This design was run with a modified .lib file in place of the original IHP SG13G2 PDK's. Gate delays, capacitances and power were changed (see the excerpt below), so these are not the results of the original IHP SG13G2. The PDK's .lef, .gds and wire RC files are unchanged.

**config.mk**
```make
export PLATFORM = ihp-sg13g2
export DESIGN_NAME = reg_dst_tracker
export DESIGN_NICKNAME = d
export VERILOG_FILES = /design/src/rtl/reg_dst_tracker.sv
export SDC_FILE = /design/constraint.sdc
export NUM_CORES = 1
export LEC_CHECK = 0
export BUFFER_PORTS_ARGS = -buffer_cell sg13g2_buf_4
export CAP_MARGIN = 20
export CORE_ASPECT_RATIO = 0.7
export CORE_MARGIN = 35
export CORE_UTILIZATION = 55
export CTS_BUF_LIST = sg13g2_buf_8
export CTS_CLUSTER_SIZE = 5
export DETAILED_ROUTE_END_ITERATION = 8
export GPL_TIMING_DRIVEN = 1
export LIB_FILES = /design/modified/sg13g2_stdcell_typ_1p20V_25C.lib
export PLACE_DENSITY = 0.81
export SLEW_MARGIN = 20
export SYNTH_ARGS = -nofsm -noshare
export SYNTH_HDL_FRONTEND = slang
export SYNTH_SLANG_ARGS = --single-unit
```
**constraint.sdc**
```tcl
create_clock -name clk -period 1.7 [get_ports clk]
set_input_delay 0.34 -clock clk [delete_from_list [all_inputs] [get_ports clk]]
set_output_delay 0.34 -clock clk [all_outputs]
set_load 0.01 [all_outputs]
```
**src/rtl/reg_dst_tracker.sv**
```systemverilog
// reg_dst_tracker
//   Destination-register unit for the multicycle MIPS datapath. It picks the
//   write-back register from the RegDst code and records every non-$zero
//   destination in an in-order queue of pending writes. Two source registers
//   are checked against the queue for RAW hazards until their writes retire.
//
// Ports
//   clk, reset           rising-edge clock, asynchronous active-low reset
//   RS, RT, IMMEDIATE    instruction fields (RD = IMMEDIATE[15:11])
//   RegDst               0=RT 1=RD 2=SP_REG 3=RA_REG 4=RS, 5-7 illegal
//   issue_valid/_ready   push handshake for the selected destination
//   retire               oldest pending write has completed
//   src_a, src_b         sources of the instruction being decoded
//   hazard_a, hazard_b   source matches a pending destination
//   dst_sel              combinational selected destination
//   dst_q                destination latched at the last accepted issue
//   retire_dst           destination at the head of the queue (0 when empty)
//   pending, full, empty queue occupancy
//   err_sel, err_uflow   sticky error flags (illegal RegDst issued, retire while empty)
module reg_dst_tracker #(
    parameter int ADDR_W = 5,
    parameter int DEPTH  = 4,
    parameter int SP_REG = 29,
    parameter int RA_REG = 31
) (
    input  logic                       clk,
    input  logic                       reset,
    input  logic [ADDR_W-1:0]          RS,
    input  logic [ADDR_W-1:0]          RT,
    input  logic [15:0]                IMMEDIATE,
    input  logic [2:0]                 RegDst,
    input  logic                       issue_valid,
    output logic                       issue_ready,
    input  logic                       retire,
    input  logic [ADDR_W-1:0]          src_a,
    input  logic [ADDR_W-1:0]          src_b,
    output logic                       hazard_a,
    output logic                       hazard_b,
    output logic [ADDR_W-1:0]          dst_sel,
    output logic [ADDR_W-1:0]          dst_q,
    output logic [ADDR_W-1:0]          retire_dst,
    output logic [$clog2(DEPTH+1)-1:0] pending,
    output logic                       full,
    output logic                       empty,
    output logic                       err_sel,
    output logic                       err_uflow
);

    localparam int PTR_W = $clog2(DEPTH);
    localparam int CNT_W = $clog2(DEPTH+1);
    localparam logic [CNT_W-1:0]  FULL_CNT = CNT_W'(DEPTH);
    localparam logic [ADDR_W-1:0] SP_ADDR  = ADDR_W'(SP_REG);
    localparam logic [ADDR_W-1:0] RA_ADDR  = ADDR_W'(RA_REG);

    logic [ADDR_W-1:0] dst_mem_q [DEPTH];
    logic [ADDR_W-1:0] dst_mem_d [DEPTH];
    logic [DEPTH-1:0]  valid_q, valid_d;
    logic [PTR_W-1:0]  head_q, head_d;
    logic [PTR_W-1:0]  tail_q, tail_d;
    logic [CNT_W-1:0]  count_q, count_d;
    logic [ADDR_W-1:0] dst_d;
    logic              err_sel_q, err_sel_d;
    logic              err_uflow_q, err_uflow_d;

    logic accept, push, pop;
    logic hit_a, hit_b;

    // Only the RD field of the immediate is used here.
    logic imm_unused;
    assign imm_unused = ^IMMEDIATE[10:0];

    always_comb begin
        dst_sel = '0;
        case (RegDst)
            3'd0:    dst_sel = RT;
            3'd1:    dst_sel = ADDR_W'(IMMEDIATE[15:11]);
            3'd2:    dst_sel = SP_ADDR;
            3'd3:    dst_sel = RA_ADDR;
            3'd4:    dst_sel = RS;
            default: dst_sel = '0;
        endcase
    end

    assign full        = (count_q == FULL_CNT);
    assign empty       = (count_q == '0);
    assign pending     = count_q;
    // A retire in the same cycle frees the head slot, so a full queue can still take an issue.
    assign issue_ready = !full || retire;
    assign accept      = issue_valid && issue_ready;
    // $zero (and every illegal code) is accepted but never tracked.
    assign push        = accept && (dst_sel != '0);
    assign pop         = retire && !empty;

    assign retire_dst  = (!empty && valid_q[head_q]) ? dst_mem_q[head_q] : '0;
    assign err_sel     = err_sel_q;
    assign err_uflow   = err_uflow_q;

    // Hazards look at registered entries only: a same-cycle issue is not yet
    // visible and a same-cycle retire is still counted.
    always_comb begin
        hit_a = 1'b0;
        hit_b = 1'b0;
        for (int i = 0; i < DEPTH; i++) begin
            if (valid_q[i] && (dst_mem_q[i] == src_a)) hit_a = 1'b1;
            if (valid_q[i] && (dst_mem_q[i] == src_b)) hit_b = 1'b1;
        end
        hazard_a = hit_a && (src_a != '0);
        hazard_b = hit_b && (src_b != '0);
    end

    always_comb begin
        valid_d     = valid_q;
        head_d      = head_q;
        tail_d      = tail_q;
        count_d     = count_q;
        dst_d       = dst_q;
        err_sel_d   = err_sel_q;
        err_uflow_d = err_uflow_q;
        for (int i = 0; i < DEPTH; i++) begin
            dst_mem_d[i] = dst_mem_q[i];
        end

        if (pop) begin
            valid_d[head_q] = 1'b0;
            head_d          = head_q + PTR_W'(1);
        end else if (retire) begin
            err_uflow_d = 1'b1;
        end

        if (accept) begin
            dst_d = dst_sel;
            if (RegDst > 3'd4) err_sel_d = 1'b1;
        end

        // Push after pop: when both hit the same slot (full queue) the new entry wins.
        if (push) begin
            dst_mem_d[tail_q] = dst_sel;
            valid_d[tail_q]   = 1'b1;
            tail_d            = tail_q + PTR_W'(1);
        end

        case ({push, pop})
            2'b10:   count_d = count_q + CNT_W'(1);
            2'b01:   count_d = count_q - CNT_W'(1);
            default: count_d = count_q;
        endcase
    end

    always_ff @(posedge clk or negedge reset) begin
        if (!reset) begin
            valid_q     <= '0;
            head_q      <= '0;
            tail_q      <= '0;
            count_q     <= '0;
            dst_q       <= '0;
            err_sel_q   <= 1'b0;
            err_uflow_q <= 1'b0;
            for (int i = 0; i < DEPTH; i++) begin
                dst_mem_q[i] <= '0;
            end
        end else begin
            valid_q     <= valid_d;
            head_q      <= head_d;
            tail_q      <= tail_d;
            count_q     <= count_d;
            dst_q       <= dst_d;
            err_sel_q   <= err_sel_d;
            err_uflow_q <= err_uflow_d;
            for (int i = 0; i < DEPTH; i++) begin
                dst_mem_q[i] <= dst_mem_d[i];
            end
        end
    end

endmodule

```
**ihp-sg13g2_excerpts/config.mk**
```make
# Some lines of ihp-sg13g2/config.mk
# A value set with ?= is a default, which the design's own settings replace.
export DONT_USE_CELLS += \
sg13g2_lgcp_1 \
sg13g2_sighold \
sg13g2_slgcp_1 \
sg13g2_dfrbp_2
export IO_PLACER_V ?= Metal2
export IO_PLACER_H ?= Metal3
export CORE_MARGIN ?= 17.5
export PLACE_DENSITY ?= 0.65
export MIN_ROUTING_LAYER    ?= Metal2
export MAX_ROUTING_LAYER    ?= Metal5
```
**ihp-sg13g2_excerpts/tech.lef**
```lef
# Some lines of ihp-sg13g2/lef/sg13g2_tech.lef
LAYER Metal1
  TYPE ROUTING ;
  DIRECTION HORIZONTAL ;
  PITCH 0.42 ;
  WIDTH 0.16 ;
END Metal1
LAYER Metal2
  TYPE ROUTING ;
  DIRECTION VERTICAL ;
  PITCH 0.48 ;
  WIDTH 0.20 ;
END Metal2
LAYER Metal3
  TYPE ROUTING ;
  DIRECTION HORIZONTAL ;
  PITCH 0.42 ;
  WIDTH 0.20 ;
END Metal3
LAYER Metal4
  TYPE ROUTING ;
  DIRECTION VERTICAL ;
  PITCH 0.48 ;
  WIDTH 0.20 ;
END Metal4
LAYER Metal5
  TYPE ROUTING ;
  DIRECTION HORIZONTAL ;
  PITCH 0.42 ;
  WIDTH 0.20 ;
END Metal5
# Some lines of ihp-sg13g2/lef/sg13g2_stdcell.lef
SITE CoreSite
  CLASS CORE ;
  SIZE 0.48 BY 3.78 ;
END CoreSite
```
**ihp-sg13g2_excerpts/setRC.tcl**
```tcl
# Some lines of ihp-sg13g2/setRC.tcl
# Resistance in kohm and capacitance in pF, per um of wire. Final timing uses extracted values instead.
set_layer_rc -layer Metal2 -resistance 2.53519E-03 -capacitance 1.69121E-04
set_layer_rc -layer Metal3 -resistance 1.54329E-03 -capacitance 1.82832E-04
set_layer_rc -layer Metal4 -resistance 6.31424E-04 -capacitance 1.66454E-04
set_layer_rc -layer Metal5 -resistance 6.84051E-04 -capacitance 8.57431E-05
set_wire_rc -signal -resistance 2.07259E-03 -capacitance 1.73072E-04
set_wire_rc -clock -resistance 2.48603E-03 -capacitance 1.44812E-04
```
**ihp-sg13g2_excerpts/modified/cells.lib**
```liberty
/* modified .lib (not the original values) */
/* Excerpt of the modified library that the flow read. It holds, for a selection of cell families,
   the type with the most total area after synthesis of the first run. It also covers part of the
   worst setup path after layout of the first run. Some of that path's arcs have their delay table,
   with only the index points near the path's slews and loads. Where several tables fit an arc's
   edges, the slowest sets its delay; tables that set no delay on this path are left out. Further
   tables are examples, with their first few index points only. Other cells, attributes and tables
   are omitted. */
/* /design/modified/sg13g2_stdcell_typ_1p20V_25C.lib (modified) */
library (sg13g2_stdcell_typ_1p20V_25C) {
  delay_model : table_lookup;
  capacitive_load_unit (1,pf);
  leakage_power_unit : "1pW";
  time_unit : "1ns";
  voltage_unit : "1V";
  nom_voltage : 1.2;
  power_lut_template (POWER_7x7ds1) {
    variable_1 : input_transition_time;
    variable_2 : total_output_net_capacitance;
  }
  lu_table_template (TIMING_DELAY_7x7ds1) {
    variable_1 : input_net_transition;
    variable_2 : total_output_net_capacitance;
  }
  power_lut_template (passive_POWER_7x1ds1) {
    variable_1 : input_transition_time;
  }
  cell (sg13g2_a21o_1) {
    area : 12.7008;
    cell_leakage_power : 270.686;
    pin (X) {
      direction : "output";
      function : "((A1*A2)+B1)";
      max_capacitance : 0.3;
      timing () {
        related_pin : "A1";
        timing_sense : positive_unate;
        timing_type : combinational;
        cell_rise (TIMING_DELAY_7x7ds1) {
          index_1 ("0.0186, 0.0966");
          index_2 ("0.001, 0.0234, 0.039");
          values ( \
            "0.0743072, 0.139343, 0.179835", \
            "0.107312, 0.172462, 0.212935" \
          );
        }
      }
    }
    pin (A1) {
      direction : "input";
      capacitance : 0.00263605;
      rise_capacitance : 0.00262868;
      fall_capacitance : 0.00264343;
    }
    pin (A2) {
      direction : "input";
      capacitance : 0.00272312;
      rise_capacitance : 0.00276585;
      fall_capacitance : 0.00268038;
    }
    pin (B1) {
      direction : "input";
      capacitance : 0.00255268;
      rise_capacitance : 0.00261508;
      fall_capacitance : 0.00249029;
    }
  }
  cell (sg13g2_and4_1) {
    area : 14.5152;
    cell_leakage_power : 202.039;
    pin (X) {
      direction : "output";
      function : "(A*B*C*D)";
      max_capacitance : 0.3;
      timing () {
        related_pin : "A";
        timing_sense : positive_unate;
        timing_type : combinational;
        cell_rise (TIMING_DELAY_7x7ds1) {
          index_1 ("0.0186, 0.0966");
          index_2 ("0.001, 0.0234, 0.039");
          values ( \
            "0.125161, 0.216315, 0.26644", \
            "0.158246, 0.250154, 0.30019" \
          );
        }
      }
    }
    pin (A) {
      direction : "input";
      capacitance : 0.00191951;
      rise_capacitance : 0.00190868;
      fall_capacitance : 0.00193034;
    }
    pin (B) {
      direction : "input";
      capacitance : 0.00202159;
      rise_capacitance : 0.00204951;
      fall_capacitance : 0.00199366;
    }
    pin (C) {
      direction : "input";
      capacitance : 0.00201786;
      rise_capacitance : 0.00205333;
      fall_capacitance : 0.0019824;
    }
    pin (D) {
      direction : "input";
      capacitance : 0.00202431;
      rise_capacitance : 0.00206742;
      fall_capacitance : 0.0019812;
    }
  }
  cell (sg13g2_buf_1) {
    area : 7.2576;
    cell_leakage_power : 126.865;
    pin (X) {
      direction : "output";
      function : "A";
      max_capacitance : 0.3;
    }
    pin (A) {
      direction : "input";
      capacitance : 0.00160701;
      rise_capacitance : 0.00162784;
      fall_capacitance : 0.00158618;
    }
  }
  cell (sg13g2_buf_4) {
    area : 14.5152;
    pin (X) {
      direction : "output";
      function : "A";
      max_capacitance : 1.2;
      timing () {
        related_pin : "A";
        timing_sense : positive_unate;
        timing_type : combinational;
        cell_fall (TIMING_DELAY_7x7ds1) {
          index_1 ("0.0186, 0.0966");
          index_2 ("0.001, 0.0936");
          values ( \
            "0.0399645, 0.0810534", \
            "0.0639009, 0.105635" \
          );
        }
      }
    }
    pin (A) {
      direction : "input";
      capacitance : 0.00262853;
      rise_capacitance : 0.00274003;
      fall_capacitance : 0.00251703;
    }
  }
  cell (sg13g2_dfrbpq_1) {
    area : 48.9888;
    cell_leakage_power : 505.411;
    pin (Q) {
      direction : "output";
      function : "IQ";
      max_capacitance : 0.3;
      timing () {
        related_pin : "CLK";
        timing_sense : non_unate;
        timing_type : rising_edge;
        cell_rise (TIMING_DELAY_7x7ds1) {
          index_1 ("0.0186, 0.0966");
          index_2 ("0.001, 0.0234, 0.039");
          values ( \
            "0.0984766, 0.13958, 0.166869", \
            "0.122146, 0.163612, 0.190974" \
          );
        }
      }
    }
    pin (CLK) {
      direction : "input";
      capacitance : 0.00202187;
      rise_capacitance : 0.00216763;
      fall_capacitance : 0.00185181;
      internal_power () {
        rise_power (passive_POWER_7x1ds1) {
          index_1 ("0.0186, 0.0966, 0.174");
          values ( \
            "0.013919, 0.0134322, 0.0134655" \
          );
        }
      }
    }
    pin (D) {
      direction : "input";
      capacitance : 0.00103632;
      rise_capacitance : 0.00102896;
      fall_capacitance : 0.0010437;
    }
    pin (RESET_B) {
      direction : "input";
      capacitance : 0.00371326;
      rise_capacitance : 0.00372051;
      fall_capacitance : 0.00370722;
    }
    ff (IQ,IQN) {
      clear : "RESET_B'";
      clocked_on : "CLK";
      next_state : "D";
    }
  }
  cell (sg13g2_inv_1) {
    area : 5.4432;
    cell_leakage_power : 95.7649;
    pin (Y) {
      direction : "output";
      function : "!(A)";
      max_capacitance : 0.3;
      timing () {
        related_pin : "A";
        timing_sense : negative_unate;
        timing_type : combinational;
        cell_rise (TIMING_DELAY_7x7ds1) {
          index_1 ("0.0186, 0.0966, 0.174");
          index_2 ("0.001, 0.0234");
          values ( \
            "0.0187139, 0.0772562", \
            "0.0362484, 0.115915", \
            "0.045008, 0.146537" \
          );
        }
      }
    }
    pin (A) {
      direction : "input";
      capacitance : 0.00220794;
      rise_capacitance : 0.00224778;
      fall_capacitance : 0.0021681;
    }
  }
  cell (sg13g2_mux2_1) {
    area : 18.144;
    cell_leakage_power : 376.899;
    pin (X) {
      direction : "output";
      function : "(!S*A0)+(S*A1)";
      max_capacitance : 0.3;
      timing () {
        related_pin : "S";
        timing_sense : negative_unate;
        timing_type : combinational;
        when : "(A0 * !A1)";
        cell_fall (TIMING_DELAY_7x7ds1) {
          index_1 ("0.0966, 0.174, 0.3294");
          index_2 ("0.001, 0.0234, 0.039");
          values ( \
            "0.171992, 0.237997, 0.274246", \
            "0.193266, 0.259153, 0.295551", \
            "0.223782, 0.289763, 0.326061" \
          );
        }
      }
      internal_power () {
        related_pin : "S";
        rise_power (POWER_7x7ds1) {
          index_1 ("0.0186, 0.0966");
          index_2 ("0.001, 0.0234");
          values ( \
            "0.0120721, 0.0125783", \
            "0.0119506, 0.0124312" \
          );
        }
      }
    }
    pin (A0) {
      direction : "input";
      capacitance : 0.00222444;
      rise_capacitance : 0.00225841;
      fall_capacitance : 0.00219046;
    }
    pin (A1) {
      direction : "input";
      capacitance : 0.00230769;
      rise_capacitance : 0.00234152;
      fall_capacitance : 0.00227386;
    }
    pin (S) {
      direction : "input";
      capacitance : 0.00404025;
      rise_capacitance : 0.00407727;
      fall_capacitance : 0.00400322;
    }
  }
  cell (sg13g2_nand3_1) {
    area : 9.072;
    cell_leakage_power : 78.4663;
    pin (Y) {
      direction : "output";
      function : "!(A*B*C)";
      max_capacitance : 0.3;
    }
    pin (A) {
      direction : "input";
      capacitance : 0.00296616;
      rise_capacitance : 0.00300321;
      fall_capacitance : 0.00292911;
    }
    pin (B) {
      direction : "input";
      capacitance : 0.00309977;
      rise_capacitance : 0.00320836;
      fall_capacitance : 0.00299119;
    }
    pin (C) {
      direction : "input";
      capacitance : 0.00306855;
      rise_capacitance : 0.00319326;
      fall_capacitance : 0.00294383;
    }
  }
  cell (sg13g2_nand4_1) {
    area : 10.8864;
    pin (Y) {
      direction : "output";
      function : "!(A*B*C*D)";
      max_capacitance : 0.3;
      timing () {
        related_pin : "D";
        timing_sense : negative_unate;
        timing_type : combinational;
        cell_rise (TIMING_DELAY_7x7ds1) {
          index_1 ("0.0186, 0.0966, 0.174");
          index_2 ("0.001, 0.0234");
          values ( \
            "0.0362274, 0.106123", \
            "0.0716332, 0.152594", \
            "0.0928095, 0.19123" \
          );
        }
      }
    }
    pin (A) {
      direction : "input";
      capacitance : 0.00295716;
      rise_capacitance : 0.00298954;
      fall_capacitance : 0.00292477;
    }
    pin (B) {
      direction : "input";
      capacitance : 0.00310065;
      rise_capacitance : 0.00320019;
      fall_capacitance : 0.0030011;
    }
    pin (C) {
      direction : "input";
      capacitance : 0.00311994;
      rise_capacitance : 0.00323257;
      fall_capacitance : 0.00300731;
    }
    pin (D) {
      direction : "input";
      capacitance : 0.00308932;
      rise_capacitance : 0.00321491;
      fall_capacitance : 0.00296374;
    }
  }
  cell (sg13g2_nor2b_1) {
    area : 9.072;
    cell_leakage_power : 230.557;
    pin (Y) {
      direction : "output";
      function : "!(A+!B_N)";
      max_capacitance : 0.3;
    }
    pin (A) {
      direction : "input";
      capacitance : 0.00277731;
      rise_capacitance : 0.00284751;
      fall_capacitance : 0.0027071;
    }
    pin (B_N) {
      direction : "input";
      capacitance : 0.00215263;
      rise_capacitance : 0.00218132;
      fall_capacitance : 0.00212395;
    }
  }
  cell (sg13g2_nor3_2) {
    area : 16.3296;
    pin (Y) {
      direction : "output";
      function : "!(A+B+C)";
      max_capacitance : 0.6;
      timing () {
        related_pin : "C";
        timing_sense : negative_unate;
        timing_type : combinational;
        cell_fall (TIMING_DELAY_7x7ds1) {
          index_1 ("0.0186, 0.0966, 0.174");
          index_2 ("0.001, 0.0468, 0.078");
          values ( \
            "0.0177518, 0.0607814, 0.0887857", \
            "0.0351463, 0.0983834, 0.128694", \
            "0.0440564, 0.12652, 0.162094" \
          );
        }
      }
    }
    pin (A) {
      direction : "input";
      capacitance : 0.00547171;
      rise_capacitance : 0.00540921;
      fall_capacitance : 0.0055342;
    }
    pin (B) {
      direction : "input";
      capacitance : 0.00546421;
      rise_capacitance : 0.00546264;
      fall_capacitance : 0.00546577;
    }
    pin (C) {
      direction : "input";
      capacitance : 0.00529326;
      rise_capacitance : 0.00545599;
      fall_capacitance : 0.00513051;
    }
  }
  cell (sg13g2_o21ai_1) {
    area : 9.072;
    cell_leakage_power : 183.628;
    pin (Y) {
      direction : "output";
      function : "!((A1+A2)*B1)";
      max_capacitance : 0.3;
      timing () {
        related_pin : "A1";
        timing_sense : negative_unate;
        timing_type : combinational;
        cell_rise (TIMING_DELAY_7x7ds1) {
          index_1 ("0.0186, 0.0966, 0.174");
          index_2 ("0.001, 0.0234, 0.039");
          values ( \
            "0.0454522, 0.152066, 0.225069", \
            "0.0648368, 0.174102, 0.247297", \
            "0.0774411, 0.19296, 0.266423" \
          );
        }
      }
    }
    pin (A1) {
      direction : "input";
      capacitance : 0.00279839;
      rise_capacitance : 0.00287527;
      fall_capacitance : 0.0027215;
    }
    pin (A2) {
      direction : "input";
      capacitance : 0.0027727;
      rise_capacitance : 0.00292786;
      fall_capacitance : 0.00261754;
    }
    pin (B1) {
      direction : "input";
      capacitance : 0.00266399;
      rise_capacitance : 0.00273868;
      fall_capacitance : 0.0025893;
    }
  }
  cell (sg13g2_or2_1) {
    area : 9.072;
    cell_leakage_power : 132.129;
    pin (X) {
      direction : "output";
      function : "(A+B)";
      max_capacitance : 0.3;
      timing () {
        related_pin : "A";
        timing_sense : positive_unate;
        timing_type : combinational;
        cell_rise (TIMING_DELAY_7x7ds1) {
          index_1 ("0.0186, 0.0966, 0.174");
          index_2 ("0.001, 0.0234, 0.039");
          values ( \
            "0.0450934, 0.0978728, 0.132619", \
            "0.0748243, 0.128022, 0.162811", \
            "0.0939976, 0.147891, 0.182647" \
          );
        }
      }
    }
    pin (A) {
      direction : "input";
      capacitance : 0.00182687;
      rise_capacitance : 0.00181988;
      fall_capacitance : 0.00183386;
    }
    pin (B) {
      direction : "input";
      capacitance : 0.00169987;
      rise_capacitance : 0.00173823;
      fall_capacitance : 0.0016615;
    }
  }
  cell (sg13g2_xor2_1) {
    area : 14.5152;
    cell_leakage_power : 245.807;
    pin (X) {
      direction : "output";
      function : "(A^B)";
      max_capacitance : 0.3;
      timing () {
        related_pin : "A";
        timing_sense : non_unate;
        timing_type : combinational;
        cell_rise (TIMING_DELAY_7x7ds1) {
          index_1 ("0.0186, 0.0966");
          index_2 ("0.001, 0.0234");
          values ( \
            "0.0364102, 0.118214", \
            "0.0541506, 0.138736" \
          );
        }
      }
      internal_power () {
        related_pin : "B";
        rise_power (POWER_7x7ds1) {
          index_1 ("0.0186, 0.0966, 0.174");
          index_2 ("0.001, 0.0234, 0.039");
          values ( \
            "0.00905429, 0.00852078, 0.00824497", \
            "0.00816635, 0.00809562, 0.00791741", \
            "0.00796803, 0.00799501, 0.00786423" \
          );
        }
      }
    }
    pin (A) {
      direction : "input";
      capacitance : 0.0052282;
      rise_capacitance : 0.00529042;
      fall_capacitance : 0.00516596;
    }
    pin (B) {
      direction : "input";
      capacitance : 0.00467341;
      rise_capacitance : 0.00474726;
      fall_capacitance : 0.00459955;
    }
  }
}
```
(results with the modified .lib)
# --- Yosys cells after proc, flatten, opt, wreduce, memory -nomap -nowiden ---
# Cells that the tools add are included.
# W data, S select, Z words.
word_totals:
  reg_bits: 38
  in_bits: 43
  out_inout_bits: 25
  word_cells: 97
op_classes:
  addsub: 4
  n_lt_le_gt_ge: 8
  eq_ne: 15
  n_mux: 25
  bitwise: 6
  n_reduce_logical: 28
op_table:
  columns: ["op", "n"]
  rows:
  - ["$eq A5 B5 Y1", 8]
  - ["$pmux W5 S5", 1]
  - ["$bwmux W20", 1]
  - ["$mux W5", 4]
  - ["$logic_and A1 B1 Y1", 17]
  - ["$reduce_bool A5 Y1", 3]
  - ["$mux W1", 11]
  - ["$bmux W5 S2", 1]
  - ["$demux W5 S2", 1]
  - ["$mux W4", 2]
  - ["$eq A3 B2 Y1 const B", 2]
  - ["$eq A3 B3 Y1 const B", 2]
  - ["$ge A3 B3 Y1 const B", 2]
  - ["$logic_not A3 Y1", 2]
  - ["$lt A2 B3 Y1 const B", 2]
  - ["$not A2 Y3", 2]
  - ["$pmux W3 S2", 1]
  - ["$add A2 B1 Y2 const B", 2]
  - ["$and A4 B4 Y4", 1]
  - ["$demux W1 S2", 2]
  - ["$ge A2 B1 Y1 const B", 2]
  - ["$not A4 Y4", 1]
  - ["$or A4 B4 Y4", 1]
  - ["$reduce_and A2 Y1", 2]
  - ["other kinds (12)", 13]

# --- Longest topological paths before layout ---
# Gate-level depths: netlist of the first run.
logic_depth:
  word_depth: 9
  depth_mapped: 8
  depth_no_buf: 6

# --- Least setup slack after synthesis of the first run ---
# No wires, ideal clock.
synth_path:
  kind: "input-to-reg"
  startpoint: "input port RegDst[2]"
  endpoint: "register dst_mem_q[11] (netlist bit)"
  setup_time_ns: 0.077
  t_arrival_ns: 1.209
  required_time_ns: 1.623
  slack_ns: 0.414
  path_stages: 7
  path_buffers: 1
  cell_sequence: "buf_8 -> nor2b_1 -> nand3b_1 -> nand4_1 -> nor3_2 -> nor4_2 -> mux2_1"
synth_via:
  elab_chain_cells: 4
  word_cells_on_any_way: 9
  cone_classes: "eq/ne (4); mux (2); reduce/logical (3)"
synth_rtl:
  columns: ["element", "line", "rtl"]
  rows:
  - ["start: declaration", "31", "input logic [2:0] RegDst,"]
  - ["$eq A3 B3 Y1, or another cell as far along", "74", "case (RegDst)"]
  - ["$pmux W5 S5 *", "74", null]
  - ["$reduce_bool A5 Y1", "91", "assign push = accept && (dst_sel != '0);"]
  - ["$logic_and A1 B1 Y1", "91", null]
  - ["end signal: indexed assignment", "170", "dst_mem_q[i] <= dst_mem_d[i];"]
  - ["end: declaration", "55", "logic [ADDR_W-1:0] dst_mem_q [DEPTH];"]
# Mark *: on every way between the ends. The rest lies on a longest branch, timed or not.
# A chain may end at the register's enable or synchronous reset.

# --- Worst setup path after layout of the first run ---
layout_path:
  startpoint: "input port RegDst[1]"
  endpoint: "register dst_mem_q[5] (netlist bit)"
# Same word-level chain as after synthesis.

# --- The excerpt's cells in the synthesized netlist of the first run ---
synth_cells_by_type:
  columns: ["lib_cell", "n", "total_area_um2"]
  rows:
  - ["dfrbpq_1", 38, 1861.6]
  - ["mux2_1", 26, 471.7]
  - ["xor2_1", 32, 464.5]
  - ["nand3_1", 14, 127.0]
  - ["buf_1", 16, 116.1]
  - ["nor2b_1", 12, 108.9]
  - ["a21o_1", 6, 76.2]
  - ["o21ai_1", 7, 63.5]
  - ["nand4_1", 5, 54.4]
  - ["inv_1", 7, 38.1]
  - ["or2_1", 4, 36.3]
  - ["and4_1", 2, 29.0]
  - ["nor3_2", 1, 16.3]
  - ["types not in the excerpt (19)", 83, 1132.0]
  - ["total", 253, 4595.7]

# --- Worst setup path after layout of the first run, arc by arc ---
# Loads are pin plus wire capacitance. Wire resistance can move a delay away from a plain table lookup.
layout_path_start:
  kind: "input-to-reg"
  input_arrival_ns: 0.3400
layout_path_arcs:
  columns: ["lib_cell", "pins", "edge_in_out", "wire_delay_in_ns", "in_slew_ns", "fanout", "output_load_pF", "arc_delay_ns"]
  rows:
  - ["buf_4", "A -> X", "fall -> fall", 0.0002, 0.0004, 5, 0.0183, 0.0419]
  - ["buf_1", "A -> X", "fall -> fall", 0.0002, 0.0176, 5, 0.0203, 0.0637]
  - ["nor2b_1", "A -> Y", "fall -> rise", 0.0001, 0.0453, 4, 0.0197, 0.1274]
  - ["nand3b_1", "C -> Y", "rise -> fall", 0.0002, 0.1436, 3, 0.0145, 0.1951]
  - ["nand4_1", "D -> Y", "fall -> rise", 0.0001, 0.1559, 2, 0.0096, 0.1242]
  - ["nor3_2", "C -> Y", "rise -> fall", 0.0001, 0.0901, 6, 0.0341, 0.0778]
  - ["nor4_2", "C -> Y", "fall -> rise", 0.0006, 0.0935, 6, 0.0360, 0.2638]
  - ["mux2_1", "S -> X", "rise -> fall", 0.0002, 0.2897, 1, 0.0030, 0.2218]
layout_capture:
  t_arrival_ns: 1.4572
  required_time_ns: 1.7157
  slack_ns: 0.2585

(results with the modified .lib)
==> metrics.cfg, run 1 <==
[cells_and_area]
final_common_cell = buf_4
fillers = 360
ff_latch_area_um2 = 1860
area_growth_pct = 22.1
multi_input_area_um2 = 2500
layout_common_cells = buf_4 (56), dfrbpq_1 (38), xor2_1 (32), mux2_1 (26), buf_1 (24)
final_nets = 368
fin_util = 0.717
diodes = 0
drive_above_1_share = 0.218

[sta]
setup_viol = 0
slew_headroom = 0.870
rsz0062_at_grt = no
period_needed_ns = 1.44
max_freq_ghz = 0.694
fanout_violations = 0
fin_tns_setup_ns = 0
report.final.slew_viol_count = 0
worstMarginPinSlew_ns = 0.326
finClkSkew_ns = 0.00195
period_share = 0.848
hold_viol = 0
setup_ws_ns = 0.259

[yosys]
synth_area_um2 = 4600
synthesis.nets = 296
synthCells = 253
yosysSeqAreaShare = 0.405
synth_seq_cells = 38
synth-warning-count = 1
syn_avg_cell_area_um2 = 18.2
synth_flop_cell = dfrbpq_1
synth_cell_type_count = 32

[clock_tree]
clk_latency_ns = 0.09
cts_sinks = 38
cts.htree.levels = 3
clockBufferDepth = 2
post-cts-setup-buffers = 0
cts_tree = done
cts.clk_slew.worst_paths_ns = 0.01
cts_inserted_buffers = 9
cts_hold_buffers = 0
root_buffer = buf_8
cts-resized-gates = 0

[detailed_routing]
route.layer.metal2.wl_um = 5190
finalWirelength_um = 10400
dr_wl_metal3_um = 5110
metal4WireLength_um = 110
final_antenna_net_count = 0
vias = 2051
firstDrtPassIters = 4
drc = 0
viasPerCell = 6.31
drt_first_iter_violations = 150
drt-wirelength-per-cell_um = 32.0

[die]
die-area_um2 = 26300
pin_count = 68
die_width_um = 179
placementRows = 19
coreArea_um2 = 7830
die_y_um = 146
tap_cells = 0
start_util = 0.587

[setup_path]
critPathArrivalTime_ns = 1.46
cp_num_buf_inv = 2
required_ns = 1.72
cp_top_family = simple AND/OR/NAND/NOR gates
start_kind = input pin
critPathKind = input pin to flip-flop
r2r-start = pending[1]
startpoint = RegDst[1]
worstPathMaxFanout = 6
crit_path_end_kind = flip-flop
critPathMaxStageDelay_ns = 0.26
crit_chain = buf_4, buf_1, nor2b_1, nand3b_1, nand4_1, nor3_2, nor4_2, mux2_1
slowest_stage = nor4_2

[global_route]
grt_pass1_wl_um = 15900
grt_max_degree = 9
grt_use_total = 0.0543
overflow = 0
grt_pass1_vias = 2200
antenna_found_initial = 0

[placement]
post-dp-hpwl_um = 8460
port_buffers = 56
post-place-ws_ns = 0.166
gp_congestion = 0.518

[pwr]
netSwitchingFraction = 0.209
leakagePower_nw = 187
irDropWorstVdd_mv = 5.37
clkPwrFrac = 0.157
power_density_nw_per_um2 = 916
p_sw_w = 0.00108
p_comb_frac = 0.352
power_w = 0.00514
internal_power_w = 0.00407
seq_power_share = 0.491

[worst_hold_path]
hold_class = flip-flop to flip-flop
holdCritStartpoint = err_sel

[run]
maxCapViolCount = 0

[run_status]
outcome = completed

-- cells by family (layout without fill, tap and decap cells) --
family / count (synthesis) / in the layout / synth area share
AND/OR/NAND/NOR: 87 / 87 / 0.193
AO/OA/AOI/OAI: 25 / 25 / 0.0568
XOR/XNOR: 45 / 45 / 0.142
buffers and inverters: 26 / 98 / 0.0505
multiplexers: 32 / 32 / 0.152
flip-flops: 38 / 38 / 0.405
-- path summary, 6_finish.rpt --
kind                           endpoint  slack (ns)  cells after the start
max                        dst_mem_q[5]        0.26                      8
min                             err_sel        0.18                      2
max reg2reg                dst_mem_q[5]        0.62                      6
min reg2reg                     err_sel        0.18                      2
max in group asynchronous      dst_q[0]        0.98                      4
min in group asynchronous      dst_q[4]        0.36                      1
-- worst reg2reg max path, stage delays in order, from the launching register on --
cell	delay [ns]
dfrbpq_1	0.11
buf_1	0.09
nor3_1	0.06
nand2_1	0.06
nand2_1	0.19
nor4_2	0.27
mux2_1	0.22
-- area by class of cell --
| cell class | count | area share |
|---|---|---|
| clock inverters | 2 | 0.00194 |
| clock buffers | 9 | 0.0378 |
| multi-input cells | 189 | 0.446 |
| repair buffers | 80 | 0.176 |
| inverters | 7 | 0.00679 |
| flip-flops and latches | 38 | 0.332 |
-- layer usage --
| metal | vias up | part of all wire | global-route usage |
|---|---|---|---|
| Metal3 | 28 | 0.49 | 0.0958 |
| Metal5 | - | 0 | 0 |
| Metal4 | 0 | 0.011 | 0 |
| Metal2 | 952 | 0.50 | 0.124 |
| Metal1 | 1071 | - | - |
-- registers in the layout, summed over array words and instances (netlist names) --
signal,cells
valid_q,4
err_sel,1
err_uflow,1
dst_mem_q,20
head_q,2
pending,3
dst_q,5
tail_q,2
-- through the flow --
stage,hold WS [ns],instance area [um^2],cells
floorplan,0.179,4600,253
global placement,0.171,5390,314
detailed placement,0.184,5390,314
CTS,0.184,5610,325
global route,0.199,5610,325
finish,0.182,5610,325
-- cell usage after synthesis (all sizes together), types with 5 or more instances --
library cell / number / area [um^2]
mux2: 26 / 472
nand2b: 7 / 63.5
xor2: 32 / 464
nand2: 9 / 65.3
a21o: 6 / 76.2
nor2: 6 / 43.5
xnor2: 13 / 189
o21ai: 7 / 63.5
nand4: 5 / 54.4
nor2b: 12 / 109
buf: 19 / 194
mux4: 6 / 229
inv: 7 / 38.1
a21oi: 7 / 63.5
nor4: 14 / 196
dfrbpq: 38 / 1860
nand3: 14 / 127
nor3: 5 / 52.6
-- power groups by stage --
stage | sequential [W] | combinational (W) | clock, W
final | 0.00253 | 0.00181 | 0.000805
after global routing | 0.00255 | 0.00193 | 0.000844
after CTS | 0.00251 | 0.00183 | 0.000810
after detailed placement | 0.00252 | 0.00181 | 0
after global placement | 0.00251 | 0.00178 | 0
after floorplan | 0.00237 | 0.00126 | 0
(Power assumes the default switching activity.)
==> inputs of run 2 (changes only) <==
--- a/config.mk
+++ b/config.mk
@@ -9,13 +9,13 @@
 export CAP_MARGIN = 20
 export CORE_ASPECT_RATIO = 0.7
 export CORE_MARGIN = 35
-export CORE_UTILIZATION = 55
+export CORE_UTILIZATION = 51
 export CTS_BUF_LIST = sg13g2_buf_8
 export CTS_CLUSTER_SIZE = 5
 export DETAILED_ROUTE_END_ITERATION = 8
 export GPL_TIMING_DRIVEN = 1
 export LIB_FILES = /design/modified/sg13g2_stdcell_typ_1p20V_25C.lib
-export PLACE_DENSITY = 0.81
+export PLACE_DENSITY = 0.79
 export SLEW_MARGIN = 20
 export SYNTH_ARGS = -nofsm -noshare
 export SYNTH_HDL_FRONTEND = slang
==> constraint.sdc (replaced) <==
create_clock -name clk -period 1.2 [get_ports clk]
set_input_delay 0.24 -clock clk [delete_from_list [all_inputs] [get_ports clk]]
set_output_delay 0.24 -clock clk [all_outputs]
set_load 0.01 [all_outputs]
(results with the modified .lib)
==> run 2 against run 1 <==
  * Design area up 2.3%
  * Clock power increased by 42%
  * Count of clock-buffer cells in the layout stayed put
  * Via count unchanged
  * Clock skew hardly changed
==> metrics.cfg, run 2 (same netlist as run 1, synthesis figures left out) <==
[setup_path]
slowest_stage = nor4_1
reg2reg_setup_slack_ns = 0.28
cp_num_buf_inv = 2
r2r-end = dst_q[3]
reg2regPathDepth = 6
crit_chain = buf_4, xor2_1, nor4_1, nand3_1, nand4_1, and2_1, buf_4
crit_path_end_kind = output pin
cp_top_family = simple AND/OR/NAND/NOR gates
crit_top_cell = buf_4
worstPathMaxFanout = 5
critPathArrivalTime_ns = 0.85
r2r-start = pending[0]
critPathMaxStageDelay_ns = 0.14
start_kind = input pin
required_ns = 0.96
critPathKind = input pin to output pin

[die]
placementRows = 20
die-area_um2 = 27400
die_y_um = 149
die_width_um = 183
start_util = 0.537
coreArea_um2 = 8560
tap_cells = 0
pin_count = 68

[global_route]
antenna_found_initial = 0
grt_use_total = 0.0500
overflow = 0
grt_pass1_wl_um = 15400
grt_max_degree = 9
grt_pass1_vias = 2199

[detailed_routing]
drt_first_iter_violations = 103
vias = 2051
final_antenna_net_count = 0
drt-wirelength-per-cell_um = 29.6
drc = 0
firstDrtPassIters = 4
viasPerCell = 6.01
finalWirelength_um = 10100

[clock_tree]
cts_sinks = 38
post-cts-setup-buffers = 0
clockBufferDepth = 2
root_buffer = buf_8
cts.clk_slew.worst_paths_ns = 0.02
clk_latency_ns = 0.09
cts_hold_buffers = 0
cts-resized-gates = 0
cts_inserted_buffers = 9
cts.htree.levels = 3
cts_tree = done

[worst_hold_path]
holdPathStages = 2
hold_class = flip-flop to flip-flop
holdPathEnd = err_sel
holdCritStartpoint = err_sel

[pwr]
power_w = 0.00728
irDropWorstVdd_mv = 16.4
p_comb_frac = 0.356
p_sw_w = 0.00147
netSwitchingFraction = 0.203
seq_power_share = 0.487
internal_power_w = 0.00581
clkPwrFrac = 0.156
power_density_nw_per_um2 = 1270
leakagePower_nw = 219

[run_status]
outcome = completed

[sta]
setup_viol = 0
period_share = 0.904
fanout_violations = 0
report.final.slew_viol_count = 0
whs_ns = 0.174
hold_viol = 0
setup_ws_ns = 0.115
period_needed_ns = 1.09
rsz0062_at_grt = no
fin_tns_setup_ns = 0
max_freq_ghz = 0.922
slew_headroom = 0.939
finClkSkew_ns = 0.00183
worstMarginPinSlew_ns = 0.152

[cells_and_area]
multi_input_area_um2 = 2500
reg_top3 = dst_mem_q x20, dst_q x5, valid_q x4
diodes = 0
fillers = 424
layout_common_cells = buf_4 (56), dfrbpq_1 (38), buf_1 (33), xor2_1 (32), mux2_1 (26)
drive_above_1_share = 0.229
largest-register = dst_mem_q
final_common_cell = buf_4
ff_latch_area_um2 = 1860
fin_cells = 341
final_nets = 384
area_growth_pct = 24.9
largest_reg_flops = 20

[placement]
port_buffers = 56
dpl.cell_count = 330
post-dp-hpwl_um = 8420
post-place-ws_ns = 0.0312
gp_congestion = 0.541

[run]
maxCapViolCount = 0

[run 2: worst min-delay path, stage by stage (launching register included)]
cell,delay (ns)
dfrbpq_1,0.11
inv_1,0.03
o21ai_1,0.02
[run 2: worst max-delay path by stage]
stage | start | endpoint | cells past startpoint
global route | RegDst[2] | dst_mem_q[11] | 11
finish | src_b[1] | hazard_b | 7
floorplan | RegDst[2] | dst_mem_q[11] | 7
global placement | RegDst[2] | dst_mem_q[6] | 11
detailed placement | RegDst[2] | dst_mem_q[7] | 11
CTS | src_b[1] | hazard_b | 7
[run 2: cell type report]
cell class,instances,area share
clock inverters,2,0.00190
flip-flops and latches,38,0.324
clock buffers,9,0.0370
repair buffers,96,0.194
multi-input cells,189,0.436
inverters,7,0.00664
[run 2: metrics by stage]
stage,utilization,cell area (um^2)
5_1_grt,0.670,5740
2_1_floorplan,-,4600
3_3_place_gp,0.644,5520
3_5_place_dp,0.644,5520
4_1_cts,0.670,5740
6_report,0.670,5740
[run 2: per-layer routing]
| metal | GRT usage | wire length, um | share of wire | vias up |
|---|---|---|---|---|
| Metal1 | - | - | - | 1106 |
| Metal2 | 0.105 | 4570 | 0.45 | 901 |
| Metal3 | 0.0957 | 5250 | 0.52 | 40 |
| Metal4 | 0 | 238 | 0.024 | 4 |
| Metal5 | 0 | 43 | 0.0043 | - |
[run 2: power by group through the flow]
stage               combinational, W  sequential [W]  clock, W
global placement             0.00258         0.00354         0
global route                 0.00277         0.00360   0.00119
CTS                          0.00263         0.00355   0.00115
floorplan                    0.00178         0.00336         0
finish                       0.00259         0.00355   0.00114
detailed placement           0.00262         0.00356         0
==> inputs of run 3 (changes only) <==
--- a/config.mk
+++ b/config.mk
@@ -5,12 +5,14 @@
 export SDC_FILE = /design/constraint.sdc
 export NUM_CORES = 1
 export LEC_CHECK = 0
+export ABC_AREA = 1
 export BUFFER_PORTS_ARGS = -buffer_cell sg13g2_buf_4
 export CAP_MARGIN = 20
 export CORE_ASPECT_RATIO = 0.7
 export CORE_MARGIN = 35
 export CORE_UTILIZATION = 51
 export CTS_BUF_LIST = sg13g2_buf_8
+export CTS_CLUSTER_DIAMETER = 100
 export CTS_CLUSTER_SIZE = 5
 export DETAILED_ROUTE_END_ITERATION = 8
 export GPL_TIMING_DRIVEN = 1
(results with the modified .lib)
==> run 3 against run 2 <==
  * Utilization is 0.63 points lower
  * Clock power is essentially flat
  * Synthesized area rose by 1.5%
  * Worst setup slack worse by 0.024 ns
  * Critical endpoint is now dst_mem_q[9]
  * Global-route usage grew 0.71 points
  * Non-clock buffer count is 13 lower
  * Largest power group unchanged
  * Sequential cell count stayed put
  * Die area increased by 0.86%
  * Combinational power decreased by 3%
  * Clock skew decreased by 0.00058 ns
  * Fmax decreased by 2.2%
  * Total power shrank 0.61%
==> metrics.cfg, run 3 <==
[cells_and_area]
drive_above_1_share = 0.243
largest_reg_flops = 20
fin_cells = 415
final_common_cell = buf_4
diodes = 0
reg_top3 = dst_mem_q x20, dst_q x5, valid_q x4
final_nets = 458
area_growth_pct = 22.9
layout_common_cells = buf_4 (56), inv_1 (46), nor2_1 (38), dfrbpq_1 (38), o21ai_1 (36)
fin_util = 0.664
largest-register = dst_mem_q

[setup_path]
cp_num_buf_inv = 3
crit_top_cell = o21ai_1
worstPathMaxFanout = 6
critPathArrivalTime_ns = 1.13
required_ns = 1.22
r2r-start = pending[0]
crit_path_end_kind = flip-flop
startpoint = RegDst[0]
crit_chain = buf_4, nor2_2, nand2_2, o21ai_1, nor2_2, nand2_2, o21ai_1, buf_1, nor3_2, buf_1, nand2_1, o21ai_1
start_kind = input pin
critPathMaxStageDelay_ns = 0.12
cp_top_family = simple AND/OR/NAND/NOR gates
critPathKind = input pin to flip-flop
slowest_stage = nand2_2

[yosys]
synth_cell_type_count = 29
synth.most_common_cell = inv_1
synth_seq_cells = 38
synth_area_leader_cell = dfrbpq_1
synthesis.nets = 380
yosysSeqAreaShare = 0.399
synth_flop_cell = dfrbpq_1
yosys-top-cells-area = dfrbpq_1 (40%), o21ai_1 (7.0%), nor2_1 (5.9%)
synth_area_um2 = 4660
synth-warning-count = 1
synth_top_area_share = 0.399
synth_common_cells = inv_1 (44), dfrbpq_1 (38), nor2_1 (38)
syn_avg_cell_area_um2 = 13.8
synthCells = 337

[die]
die_width_um = 184
coreArea_um2 = 8640
die-area_um2 = 27600
pin_count = 68
tap_cells = 0
die_y_um = 150
start_util = 0.540
placementRows = 20

[global_route]
grt_pass1_vias = 2592
antenna_found_initial = 0
overflow = 0
grt_use_total = 0.0571
grt_max_degree = 9
grt_pass1_wl_um = 17600

[detailed_routing]
firstDrtPassIters = 4
final_antenna_net_count = 0
finalWirelength_um = 11700
drt_first_iter_violations = 144
drt-wirelength-per-cell_um = 28.1
vias = 2501
drc = 0
viasPerCell = 6.03

[sta]
fin_tns_setup_ns = 0
report.final.slew_viol_count = 0
worstMarginPinSlew_ns = 0.168
whs_ns = 0.179
hold_viol = 0
rsz0062_at_grt = no
period_share = 0.924
max_freq_ghz = 0.902
period_needed_ns = 1.11
fanout_violations = 0
slew_headroom = 0.933
setup_viol = 0
finClkSkew_ns = 0.00125

[placement]
post-dp-hpwl_um = 9630
gp_congestion = 0.512
dpl.cell_count = 404
port_buffers = 56

[clock_tree]
cts.htree.levels = 3
cts_sinks = 38
root_buffer = buf_8
cts_inserted_buffers = 9
cts.clk_slew.worst_paths_ns = 0.02
clk_latency_ns = 0.09
cts_hold_buffers = 0
post-cts-setup-buffers = 0
clockBufferDepth = 2
cts_tree = done

[worst_hold_path]
holdCritStartpoint = pending[2]
hold_class = flip-flop to flip-flop

[pwr]
irDropWorstVdd_mv = 12.3
power_w = 0.00724
power_density_nw_per_um2 = 1260
leakagePower_nw = 224

[run_status]
outcome = completed

[run]
maxCapViolCount = 0

==> run 3: changes by cell type after synthesis, sizes merged, moves of 19 or more <==
| cell | before | now |
|---|---|---|
| nand2 | 9 | 31 |
| o21ai | 7 | 36 |
| nor2 | 6 | 51 |
| mux2 | 26 | 0 |
| nor3 | 5 | 24 |
| inv | 7 | 48 |
| xor2 | 32 | 12 |
==> run 3: worst paths after layout <==
| kind | end | slack (ns) | cells after the start |
|---|---|---|---|
| min in group asynchronous | dst_mem_q[12] | 0.27 | 1 |
| hold / removal | pending[2] | 0.18 | 1 |
| setup / recovery | dst_mem_q[9] | 0.09 | 12 |
| setup reg to reg | dst_mem_q[9] | 0.24 | 12 |
| max in group asynchronous | dst_mem_q[14] | 0.67 | 3 |
| hold reg to reg | pending[2] | 0.18 | 1 |
==> run 3: logic make-up (layout without fill, tap and decap cells) <==
| logic type | count (synthesis) | after routing | synth area share |
|---|---|---|---|
| buffers and inverters | 64 | 142 | 0.0949 |
| and+or+nand+nor | 138 | 138 | 0.275 |
| AOI/OAI and AO/OA | 68 | 68 | 0.141 |
| DFF | 38 | 38 | 0.399 |
| xor gates and xnor gates | 29 | 29 | 0.0902 |
==> run 3: metrics by stage <==
| stage | cell area (um^2) | setup slack (ns) |
|---|---|---|
| 2_1_floorplan | 4660 | 0.214 |
| 3_3_place_gp | 5510 | 0.0193 |
| 3_5_place_dp | 5510 | 0.00151 |
| 4_1_cts | 5730 | 0.0929 |
| 5_1_grt | 5740 | 0.0175 |
| 6_report | 5740 | 0.0910 |
==> run 3: cell type report <==
cell class,instances,area (um^2)
Multi-Input combinational cell,235,2360
Sequential cell,38,1860
Fill cell,455,2900
Clock buffer,9,212
Inverter,48,276
Timing Repair Buffer,83,1010
Clock inverter,2,10.9
==> run 3: per-layer routing <==
| layer | vias up | track usage | routed length (um) |
|---|---|---|---|
| Metal1 | 1292 | - | - |
| Metal2 | 1129 | 0.130 | 5630 |
| Metal3 | 78 | 0.101 | 5650 |
| Metal4 | 2 | 0 | 360 |
| Metal5 | - | 0 | 12 |
==> run 3: timing repair <==
action	CTS	global route
resized for setup	0	2
hold endpoints to repair	0	0
endpoints found under the setup margin	0	1
==> run 3: where the power goes <==
group,internal (W),switching (W)
registers,0.00312,0.000451
clock network,0.000876,0.000273
logic,0.00140,0.00112
